**src/rtl/mac_vector_source_if.sv**
```systemverilog
// A/B operand streams sent to the MAC and the R result stream coming back from it.
// The master modport is the vector source; the slave modport is the MAC side.
interface mac_vector_source_if #(
    parameter int WA = 12,
    parameter int WB = 8,
    parameter int WR = 45
);
    logic [WA-1:0] A_data;
    logic          A_valid;
    logic          A_ready;
    logic          A_last;

    logic [WB-1:0] B_data;
    logic          B_valid;
    logic          B_ready;
    logic          B_last;

    logic [WR-1:0] R_data;
    logic          R_valid;
    logic          R_ready;
    logic          R_last;

    modport master (
        output A_data, A_valid, A_last,
        input  A_ready,
        output B_data, B_valid, B_last,
        input  B_ready,
        input  R_data, R_valid, R_last,
        output R_ready
    );

    modport slave (
        input  A_data, A_valid, A_last,
        output A_ready,
        input  B_data, B_valid, B_last,
        output B_ready,
        output R_data, R_valid, R_last,
        input  R_ready
    );
endinterface

```
**src/rtl/mac_vector_source.sv**
```systemverilog
// Streams two buffered vectors (A, B) into a MAC and captures the dot-product result.
// Optional WAIT_RES watchdog is enabled by defining MAC_SRC_TIMEOUT_EN.
module mac_vector_source #(
    parameter int WA    = 12,
    parameter int WB    = 8,
    parameter int WR    = 45,
    parameter int DEPTH = 16,
    localparam int AW   = $clog2(DEPTH)
) (
    input  logic          clk,
    input  logic          reset,
    input  logic          wr_en,
    input  logic [AW-1:0] wr_addr,
    input  logic [WA-1:0] wr_a,
    input  logic [WB-1:0] wr_b,
    input  logic          start,
    input  logic [AW:0]   len,
    output logic          busy,
    output logic          done,
    output logic          cfg_err,
    output logic [WR-1:0] result,
    mac_vector_source_if.master mac
);
    localparam logic [1:0] IDLE     = 2'd0;
    localparam logic [1:0] SEND     = 2'd1;
    localparam logic [1:0] WAIT_RES = 2'd2;
    localparam logic [1:0] DONE     = 2'd3;

    logic [1:0]    state_reg, state_next;
    logic [AW-1:0] last_idx_reg;
    logic [AW-1:0] a_idx_reg, b_idx_reg;
    logic          a_valid_reg, b_valid_reg;
    logic          a_done_reg, b_done_reg;
    logic [WR-1:0] result_reg;
    logic          cfg_err_reg;

    logic [WA-1:0] mem_a [DEPTH];
    logic [WB-1:0] mem_b [DEPTH];
    logic [WA-1:0] a_q;
    logic [WB-1:0] b_q;

    logic          len_ok, start_ok, start_bad, timeout_hit;
    logic          a_fire, b_fire, a_is_last, b_is_last;
    logic          a_done_next, b_done_next;
    logic [AW-1:0] a_rd_addr, b_rd_addr;

    assign len_ok    = (len != '0) && (len <= (AW+1)'(DEPTH));
    assign start_ok  = (state_reg == IDLE) && start && len_ok;
    assign start_bad = (state_reg == IDLE) && start && !len_ok;

    assign a_fire      = a_valid_reg && mac.A_ready;
    assign b_fire      = b_valid_reg && mac.B_ready;
    assign a_is_last   = (a_idx_reg == last_idx_reg);
    assign b_is_last   = (b_idx_reg == last_idx_reg);
    assign a_done_next = a_done_reg || (a_fire && a_is_last);
    assign b_done_next = b_done_reg || (b_fire && b_is_last);

    // Read one element ahead on acceptance so the next element lands the following cycle.
    assign a_rd_addr = a_idx_reg + AW'(a_fire);
    assign b_rd_addr = b_idx_reg + AW'(b_fire);

    always_ff @(posedge clk) begin
        if (wr_en && (state_reg == IDLE)) begin
            mem_a[wr_addr] <= wr_a;
            mem_b[wr_addr] <= wr_b;
        end
        a_q <= mem_a[a_rd_addr];
        b_q <= mem_b[b_rd_addr];
    end

`ifdef MAC_SRC_TIMEOUT_EN
    logic [15:0] to_cnt_reg;

    always_ff @(posedge clk) begin
        if (reset || (state_reg != WAIT_RES)) begin
            to_cnt_reg <= '0;
        end else begin
            to_cnt_reg <= to_cnt_reg + 16'd1;
        end
    end

    // Fires on the 65535th consecutive WAIT_RES cycle that has no closing beat.
    assign timeout_hit = (state_reg == WAIT_RES) && !(mac.R_valid && mac.R_last)
                         && (to_cnt_reg == 16'hFFFE);
`else
    assign timeout_hit = 1'b0;
`endif

    always_comb begin
        state_next = state_reg;
        case (state_reg)
            IDLE:     if (start_ok) state_next = SEND;
            SEND:     if (a_done_next && b_done_next) state_next = WAIT_RES;
            WAIT_RES: begin
                if (mac.R_valid && mac.R_last) state_next = DONE;
                else if (timeout_hit)          state_next = IDLE;
            end
            default:  state_next = IDLE;
        endcase
    end

    always_ff @(posedge clk) begin
        if (reset) begin
            state_reg    <= IDLE;
            last_idx_reg <= '0;
            a_idx_reg    <= '0;
            b_idx_reg    <= '0;
            a_valid_reg  <= 1'b0;
            b_valid_reg  <= 1'b0;
            a_done_reg   <= 1'b0;
            b_done_reg   <= 1'b0;
            result_reg   <= '0;
            cfg_err_reg  <= 1'b0;
        end else begin
            state_reg   <= state_next;
            cfg_err_reg <= start_bad || timeout_hit;

            if (start_ok) begin
                last_idx_reg <= AW'(len - 1'b1);
                a_idx_reg    <= '0;
                b_idx_reg    <= '0;
                a_done_reg   <= 1'b0;
                b_done_reg   <= 1'b0;
                a_valid_reg  <= 1'b0;
                b_valid_reg  <= 1'b0;
            end else if (state_reg == SEND) begin
                if (a_fire && !a_is_last) a_idx_reg <= a_idx_reg + 1'b1;
                if (b_fire && !b_is_last) b_idx_reg <= b_idx_reg + 1'b1;
                a_done_reg  <= a_done_next;
                b_done_reg  <= b_done_next;
                // Valid rises one cycle into SEND, once the first read has completed.
                a_valid_reg <= !a_done_next;
                b_valid_reg <= !b_done_next;
            end else begin
                a_valid_reg <= 1'b0;
                b_valid_reg <= 1'b0;
            end

            if ((state_reg == WAIT_RES) && mac.R_valid) begin
                result_reg <= mac.R_data;
            end
        end
    end

    assign mac.A_data  = a_q;
    assign mac.A_valid = a_valid_reg;
    assign mac.A_last  = a_valid_reg && a_is_last;
    assign mac.B_data  = b_q;
    assign mac.B_valid = b_valid_reg;
    assign mac.B_last  = b_valid_reg && b_is_last;
    assign mac.R_ready = (state_reg == WAIT_RES);

    assign busy    = (state_reg == SEND) || (state_reg == WAIT_RES);
    assign done    = (state_reg == DONE);
    assign cfg_err = cfg_err_reg;
    assign result  = result_reg;
endmodule

```
**src/flat_wrapper.sv**
```systemverilog
// flat-port wrapper written by rule: the top's interface ports become plain ports
module mac_vector_source_flat 
#(
    parameter int WA    = 12,
    parameter int WB    = 8,
    parameter int WR    = 45,
    parameter int DEPTH = 16,
    localparam int AW   = $clog2(DEPTH)
)
  (clk, reset, wr_en, wr_addr, wr_a, wr_b, start, len, busy, done, cfg_err, result, mac_A_data, mac_A_valid, mac_A_last, mac_A_ready, mac_B_data, mac_B_valid, mac_B_last, mac_B_ready, mac_R_data, mac_R_valid, mac_R_last, mac_R_ready);
  mac_vector_source_if #(.WA(WA), .WB(WB), .WR(WR)) mac_i ();
  input  logic clk;
  input  logic reset;
  input  logic wr_en;
  input  logic [AW-1:0] wr_addr;
  input  logic [WA-1:0] wr_a;
  input  logic [WB-1:0] wr_b;
  input  logic start;
  input  logic [AW:0] len;
  output logic busy;
  output logic done;
  output logic cfg_err;
  output logic [WR-1:0] result;
  output wire logic [$bits(mac_i.A_data)-1:0] mac_A_data;
  output wire logic [$bits(mac_i.A_valid)-1:0] mac_A_valid;
  output wire logic [$bits(mac_i.A_last)-1:0] mac_A_last;
  input wire logic [$bits(mac_i.A_ready)-1:0] mac_A_ready;
  output wire logic [$bits(mac_i.B_data)-1:0] mac_B_data;
  output wire logic [$bits(mac_i.B_valid)-1:0] mac_B_valid;
  output wire logic [$bits(mac_i.B_last)-1:0] mac_B_last;
  input wire logic [$bits(mac_i.B_ready)-1:0] mac_B_ready;
  input wire logic [$bits(mac_i.R_data)-1:0] mac_R_data;
  input wire logic [$bits(mac_i.R_valid)-1:0] mac_R_valid;
  input wire logic [$bits(mac_i.R_last)-1:0] mac_R_last;
  output wire logic [$bits(mac_i.R_ready)-1:0] mac_R_ready;
  assign mac_A_data = mac_i.A_data;
  assign mac_A_valid = mac_i.A_valid;
  assign mac_A_last = mac_i.A_last;
  assign mac_i.A_ready = mac_A_ready;
  assign mac_B_data = mac_i.B_data;
  assign mac_B_valid = mac_i.B_valid;
  assign mac_B_last = mac_i.B_last;
  assign mac_i.B_ready = mac_B_ready;
  assign mac_i.R_data = mac_R_data;
  assign mac_i.R_valid = mac_R_valid;
  assign mac_i.R_last = mac_R_last;
  assign mac_R_ready = mac_i.R_ready;
  mac_vector_source #(.WA(WA), .WB(WB), .WR(WR), .DEPTH(DEPTH)) u_core (.clk(clk), .reset(reset), .wr_en(wr_en), .wr_addr(wr_addr), .wr_a(wr_a), .wr_b(wr_b), .start(start), .len(len), .busy(busy), .done(done), .cfg_err(cfg_err), .result(result), .mac(mac_i));
endmodule
```
**config.mk**
```make
export PLATFORM = asap7
export DESIGN_NAME = mac_vector_source_flat
export DESIGN_NICKNAME = d
export VERILOG_FILES = /design/src/rtl/mac_vector_source_if.sv /design/src/rtl/mac_vector_source.sv /design/src/flat_wrapper.sv
export SDC_FILE = /design/constraint.sdc
export NUM_CORES = 1
export LEC_CHECK = 0
export BUFFER_PORTS_ARGS = -buffer_cell BUFx2_ASAP7_75t_R
export CAP_MARGIN = 20
export CELL_PAD_IN_SITES_DETAIL_PLACEMENT = 0
export CELL_PAD_IN_SITES_GLOBAL_PLACEMENT = 1
export CORE_MARGIN = 1
export CORE_UTILIZATION = 44
export CORNER = BC
export CTS_CLUSTER_DIAMETER = 25
export DETAILED_ROUTE_END_ITERATION = 8
export HOLD_SLACK_MARGIN = 15.0
export PLACE_DENSITY = 0.74
export SYNTH_ARGS = -nofsm -noshare
export SYNTH_HDL_FRONTEND = slang
export SYNTH_SLANG_ARGS = --single-unit
```
**constraint.sdc**
```tcl
# times in ps, capacitances in fF
create_clock -name clk -period 220 [get_ports clk]
set_input_delay 44 -clock clk [delete_from_list [all_inputs] [get_ports clk]]
set_output_delay 44 -clock clk [all_outputs]
set_load 5 [all_outputs]
```
==> flow_metrics.py, run 1 <==
metrics = {
    "sta": {
        "final.setup.worst_slack_ps": -40.6,
        "fin_crit_sh_pct": 118,
        "slew_viol_final": 0,
        "worstMarginPinSlew_ps": 70.3,
        "timing.slew.headroom_pct": 78.0,
        "fin_worst_skew_ps": 9.08,
        "rsz0062_at_grt": "true",
        "finalHoldViolations": 0,
        "period_minus_slack_ps": 261,
        "setup_viol": 16,
        "fmax_mhz": 3840,
    },
    "placed_design": {
        "pre_cts_slack_ps": -15.7,
        "port_buffers": 154,
        "place_hpwl_mm": 4.72,
        "place_inst": 2573,
        "gp_congestion": 0.581,
    },
    "route": {
        "drcViolationCount": 0,
        "viasPerCell": 7.48,
        "wirelength_mm": 7.12,
        "m2Wirelength_mm": 2.81,
        "routed-wl-m4_um": 488,
        "vias": 21400,
        "dr.first_iter.drc_count": 489,
        "drtPass1Iterations": 4,
        "wl_per_cell_um": 2.48,
        "ant_nets": 0,
        "routed-wl-m3_mm": 3.60,
        "top_layer": "M5",
    },
    "worst_setup_path": {
        "crit_top_cell": "BUFx6f",
        "cp_slowest_cell": "DFFHQNx2",
        "critPathLaunch": "u_core.a_idx_reg[1]$_SDFFE_PP0P_",
        "end_kind": "output port",
        "max_stage_delay_ps": 47,
        "ff2ff_setup_slack_ps": -18,
        "cp_max_fo": 2,
        "r2r-end": "u_core.mac.A_data[5]$_DFF_P_",
        "arrival_ps": 217,
        "critPathLaunchType": "flop",
        "r2r-start": "u_core.a_idx_reg[1]$_SDFFE_PP0P_",
        "crit_end": "mac_A_last",
        "critical_path_class": "reg2out",
        "reg2regPathDepth": 10,
        "path_cells": "BUFx6f > XNOR2x2 > AND4x2 > AND2x4 > BUFx6f",
        "cp.required_ps": 176,
    },
    "die": {
        "die_x_um": 27.6,
        "ios": 155,
        "coreArea_um2": 648,
        "initial_core_util_pct": 44.4,
        "fp.dieH_um": 27.6,
        "die_area_um2": 760,
        "fp-row-count": 94,
    },
    "layout": {
        "largest_reg_flops": 192,
        "regArea_um2": 118,
        "drive_above_1_share_pct": 39.3,
        "fin_nets": 2695,
        "layoutNonFillerInstCount": 2866,
        "area_growth_pct": 18.9,
        "fillers": 3283,
        "multiInputGateArea_um2": 152,
        "n_antenna_cell": 0,
    },
    "worst_hold_path": {
        "min_path_type": "in2reg",
    },
    "synthesis": {
        "postSynthAreaPerCell_um2": 0.130,
        "syn_area_um2": 288,
        "yosysTopAreaCell": "DFFHQNx1",
        "ys_ff_latch": 404,
        "yosys.cell_types.count": 35,
        "synth_warnings": 1,
        "synth_top_area_share_pct": 40.9,
        "synth_common_cells": "AO21x1, DFFHQNx1, NOR2x1",
        "synthTopCellsByArea": "DFFHQNx1, AO21x1, NOR2x1",
        "syn_nets": 2301,
        "synth.most_common_cell": "AO21x1",
        "synth_ff_type": "DFFHQNx1",
        "synth_cells": 2219,
        "async_flop_share_pct": 0,
        "yosysSeqAreaShare_pct": 40.9,
    },
    "power_and_ir_drop": {
        "leakage_nw": 236,
        "irDropWorstVdd_uv": 10900,
        "power.density_nw_per_um2": 25900,
        "power_mw": 8.87,
    },
    "clocking": {
        "clkLatencyLatePin_ps": 75,
        "numCtsBuffers": 23,
        "cts-root-buf": "BUFx8",
        "clock_path_buffers": 3,
        "cts_sinks": 404,
        "htreeDepth": 1,
        "cts_tree": "done",
        "clkTransAtPathRegs_ps": 16,
    },
    "job": {
        "maxCapViolCount": 0,
    },
    "run_status": {
        "status": "finished with violations",
        "violations": "setup timing",
    },
    "global_routing": {
        "grt_start_max_net_pins": 47,
        "grt_pass1_vias": 19800,
        "gr-total-overflow": 0,
        "grt_pass1_wl_mm": 10.7,
        "grt_usage_pct": 10.8,
    },
}
==> per-stage QoR <==
| step | area [um2] | hold WS, ps | util (%) | setup TNS (ps) |
|---|---|---|---|---|
| floorplan | 288 | 39.3 | - | 0 |
| global placement | 308 | 44.3 | 47.6 | -132 |
| detailed placement | 308 | 44.2 | 47.6 | -175 |
| CTS | 338 | 15.3 | 52.2 | -226 |
| global route | 342 | 15.2 | 52.8 | -375 |
| finish | 342 | 17.3 | 52.8 | -236 |
==> layout make-up <==
type,count,area share (%)
clock buffers,38,2.93
clock inverters,4,0.179
inverters,119,1.59
multi-input cells,1511,44.4
flip-flops and latches,404,34.4
well taps,236,2.01
repair buffers,554,14.5
==> critical path: cells and delay by family (launching register included) <==
kind,cells,cell delay (ps)
AND/OR/NAND/NOR,2,42
flip-flops,1,47
XOR/XNOR,1,20
buffers and inverters,2,29
==> placed cells by master (no fill, tap or decap), types with 8 or more instances in the layout <==
| cell | n |
|---|---|
| AND2x2 | 133 |
| AND2x4 | 12 |
| AND3x1 | 78 |
| AO21x1 | 421 |
| AO221x1 | 29 |
| AO32x1 | 20 |
| AOI211x1 | 37 |
| AOI21x1 | 67 |
| BUFx16f | 20 |
| BUFx2 | 354 |
| BUFx3 | 104 |
| BUFx4f | 14 |
| BUFx6f | 81 |
| DFFHQNx1 | 399 |
| INVx1 | 113 |
| NAND2x1 | 115 |
| NOR2x1 | 260 |
| OA211x2 | 97 |
| OA21x2 | 79 |
| OA31x2 | 20 |
| OAI21x1 | 12 |
| OAI22x1 | 8 |
| OR2x2 | 31 |
| OR3x1 | 24 |
| XNOR2x2 | 21 |
| XOR2x2 | 13 |
==> per-layer routing <==
| metal | vias to the layer above | global-route usage [%] |
|---|---|---|
| M3 | 1034 | 23.5 |
| M2 | 11900 | 25.7 |
| M4 | 185 | 1.47 |
| M6 | 0 | 0 |
| M1 | 8353 | - |
| M5 | 0 | 1.69 |
| M7 | - | 0 |
==> how the worst min path moves through the flow <==
stage / from / endpoint / slack [ps] / cells after the start
2_1_floorplan: reset / u_core.last_idx_reg[2]$_SDFFE_PP0P_ / 39 / 1
3_3_place_gp: u_core.mem_b[1][3]$_DFFE_PP_ / u_core.mem_b[1][3]$_DFFE_PP_ / 44 / 2
3_5_place_dp: u_core.mem_a[1][10]$_DFFE_PP_ / u_core.mem_a[1][10]$_DFFE_PP_ / 44 / 2
4_1_cts: wr_b[4] / u_core.mem_b[8][4]$_DFFE_PP_ / 15 / 3
5_1_grt: wr_a[5] / u_core.mem_a[2][5]$_DFFE_PP_ / 15 / 3
6_report: wr_a[5] / u_core.mem_a[2][5]$_DFFE_PP_ / 17 / 3
==> power by group <==
group | internal [mW] | switching, mW
clock network | 1.29 | 1.02
registers | 3.83 | 0.542
logic | 1.35 | 0.838
==> kinds of logic after synthesis <==
family	after synthesis	share of synthesized area, %
simple gates	672	20.6
buf+inv	307	6.85
compound gates	801	29.7
xor+xnor	35	1.96
flops	404	40.9
==> timing repair <==
action | in CTS | in global routing
endpoints found under the hold margin | 373 | 4
gates cloned | 8 | 4
resized for setup | 59 | 49
setup buffers | 29 | 12
endpoints found under the setup margin | 20 | 27
hold buffers | 198 | 4
pin swaps | 25 | 36
(Power assumes the default switching activity.)
==> run 2, diff against run 1 <==
--- a/config.mk
+++ b/config.mk
@@ -14,6 +14,7 @@
 export CORNER = BC
 export CTS_CLUSTER_DIAMETER = 25
 export DETAILED_ROUTE_END_ITERATION = 8
+export GPL_TIMING_DRIVEN = 0
 export HOLD_SLACK_MARGIN = 15.0
 export PLACE_DENSITY = 0.74
 export SYNTH_ARGS = -nofsm -noshare
==> constraint.sdc (replaced) <==
# times in ps, capacitances in fF
create_clock -name clk -period 215 [get_ports clk]
set_input_delay 43 -clock clk [delete_from_list [all_inputs] [get_ports clk]]
set_output_delay 43 -clock clk [all_outputs]
set_load 5 [all_outputs]
==> run 2 against run 1 <==
- largest cell class unchanged
- worst setup slack better by 3.7 ps
- clock-buffer cell count is 5 lower
- hold slack better by 0.62 ps
- via count is 4.8% higher
- clock power is 6% lower
- the flow still finishes with violations (setup timing)
==> flow_metrics.py, run 2 (synthesized netlist as in run 1, its figures left out) <==
metrics = {
    "die": {
        "die_x_um": 27.6,
        "ios": 155,
        "die_area_um2": 760,
        "fp.dieH_um": 27.6,
        "coreArea_um2": 648,
        "initial_core_util_pct": 44.4,
        "fp-row-count": 94,
    },
    "worst_setup_path": {
        "reg2regPathDepth": 8,
        "critical_path_class": "reg2out",
        "end_kind": "output port",
        "critPathLaunch": "u_core.last_idx_reg[0]$_SDFFE_PP0P_",
        "r2r-start": "u_core.a_idx_reg[1]$_SDFFE_PP0P_",
        "arrival_ps": 209,
        "r2r-end": "u_core.mac.A_data[10]$_DFF_P_",
        "crit_end": "mac_B_last",
        "ff2ff_setup_slack_ps": -24,
        "critPathLaunchType": "flop",
        "cp.required_ps": 172,
        "cp_max_fo": 4,
    },
    "clocking": {
        "cts-root-buf": "BUFx8",
        "cts_sinks": 404,
        "clkTransAtPathRegs_ps": 17,
        "cts_tree": "done",
        "clkLatencyLatePin_ps": 74,
        "htreeDepth": 1,
        "clock_path_buffers": 3,
        "numCtsBuffers": 23,
    },
    "sta": {
        "worstMarginPinSlew_ps": 70.2,
        "final.setup.worst_slack_ps": -36.8,
        "setup_viol": 76,
        "period_minus_slack_ps": 252,
        "finalHoldViolations": 0,
        "finalSetupTns_ps": -558,
        "fin_worst_skew_ps": 7.53,
        "fin_crit_sh_pct": 117,
        "rsz0062_at_grt": "true",
        "fmax_mhz": 3970,
        "timing.slew.headroom_pct": 78.1,
        "slew_viol_final": 0,
    },
    "layout": {
        "layoutNonFillerInstCount": 2902,
        "regArea_um2": 118,
        "n_antenna_cell": 0,
        "multiInputGateArea_um2": 154,
        "final_common_cell": "BUFx2",
        "area_growth_pct": 19.0,
        "fillers": 3400,
        "largest_reg_flops": 192,
        "drive_above_1_share_pct": 42.5,
        "fin_nets": 2732,
        "fin_area_um2": 343,
        "mostFrequentLayoutCells": "BUFx2, AO21x1, DFFHQNx1",
    },
    "global_routing": {
        "grt_pass1_wl_mm": 11.9,
        "grt_usage_pct": 12.5,
        "grt_start_max_net_pins": 27,
        "grt_pass1_vias": 20600,
        "gr-total-overflow": 0,
    },
    "route": {
        "dr.first_iter.drc_count": 448,
        "wirelength_mm": 8.19,
        "viasPerCell": 7.74,
        "wl_per_cell_um": 2.82,
        "drcViolationCount": 0,
        "ant_nets": 0,
        "vias": 22400,
        "drtPass1Iterations": 4,
    },
    "power_and_ir_drop": {
        "leakage_nw": 233,
        "power.density_nw_per_um2": 26100,
        "irDropWorstVdd_uv": 8020,
    },
    "run_status": {
        "violations": "setup timing",
        "status": "finished with violations",
    },
    "placed_design": {
        "pre_cts_slack_ps": -46.8,
        "port_buffers": 152,
        "gp_congestion": 0.601,
        "postPlaceCellArea_um2": 306,
        "place_hpwl_mm": 5.61,
        "place_inst": 2607,
    },
    "job": {
        "maxCapViolCount": 0,
    },
    "worst_hold_path": {
        "min_path_type": "in2reg",
    },
}
-- run 2: cell count changes in the layout (fill, tap and decap cells not counted), moves of 4 or more --
| cell | delta |
|---|---|
| BUFx2 | +94 |
| NAND2x1 | -53 |
| NAND2x2 | +53 |
| BUFx6f | -37 |
| BUFx3 | -11 |
| AND2x2 | +8 |
| AND2x4 | -8 |
| DFFHQNx1 | -4 |
| DFFHQNx2 | +4 |
-- run 2: layout make-up --
type / count / share of cell area (%)
Multi-Input combinational cell: 1508 / 45.0
Sequential cell: 404 / 34.4
Tap cell: 236 / 2.01
Timing Repair Buffer: 408 / 9.37
Buffer: 186 / 4.88
Inverter: 119 / 1.56
Clock inverter: 8 / 0.379
Clock buffer: 33 / 2.40
-- run 2: critical path: stages (launching register included) --
cell and delay [ps]:
DFFHQNx2 51, XNOR2x2 24, AND4x2 31, AND2x2 17, BUFx6f 14
-- run 2: through the flow --
stage	power [mW]	hold WS [ps]	util (%)
5_1_grt	9.16	15.6	52.8
4_1_cts	8.88	15.4	51.9
6_report	8.94	18.0	52.8
3_5_place_dp	6.69	44.3	47.2
3_3_place_gp	6.67	44.2	47.2
2_1_floorplan	6.39	38.3	-
-- run 2: per-layer routing --
| metal | vias to the layer above | wire (um) | GRT usage (%) |
|---|---|---|---|
| M7 | - | 0 | 0 |
| M6 | 0 | 0 | 0 |
| M5 | 0 | 272 | 2.44 |
| M4 | 214 | 673 | 1.68 |
| M3 | 1415 | 4180 | 27.6 |
| M2 | 12400 | 3070 | 28.7 |
| M1 | 8426 | - | - |
-- run 2: timing repair --
| action | 4_1_cts | 5_1_grt |
|---|---|---|
| cloned | 6 | 5 |
| setup endpoints to repair | 146 | 204 |
| endpoints found under the hold margin | 175 | 0 |
| resized for setup | 133 | 111 |
| hold buffers | 193 | 0 |
| pin swaps | 33 | 30 |
| setup buffers | 38 | 14 |
-- run 2: worst min-delay path by stage --
stage | from | to | depth (start not counted)
after floorplan | reset | u_core.last_idx_reg[2]$_SDFFE_PP0P_ | 1
after global placement | u_core.mem_a[1][3]$_DFFE_PP_ | u_core.mem_a[1][3]$_DFFE_PP_ | 2
after detailed placement | u_core.mem_a[1][8]$_DFFE_PP_ | u_core.mem_a[1][8]$_DFFE_PP_ | 2
after CTS | wr_b[2] | u_core.mem_b[10][2]$_DFFE_PP_ | 4
after global routing | wr_b[2] | u_core.mem_b[15][2]$_DFFE_PP_ | 4
final | wr_a[5] | u_core.mem_a[3][5]$_DFFE_PP_ | 4
-- run 2: power breakdown --
| part | internal (mW) | switching, mW |
|---|---|---|
| Clock | 1.09 | 1.07 |
| Sequential | 3.92 | 0.581 |
| Combinational | 1.40 | 0.884 |
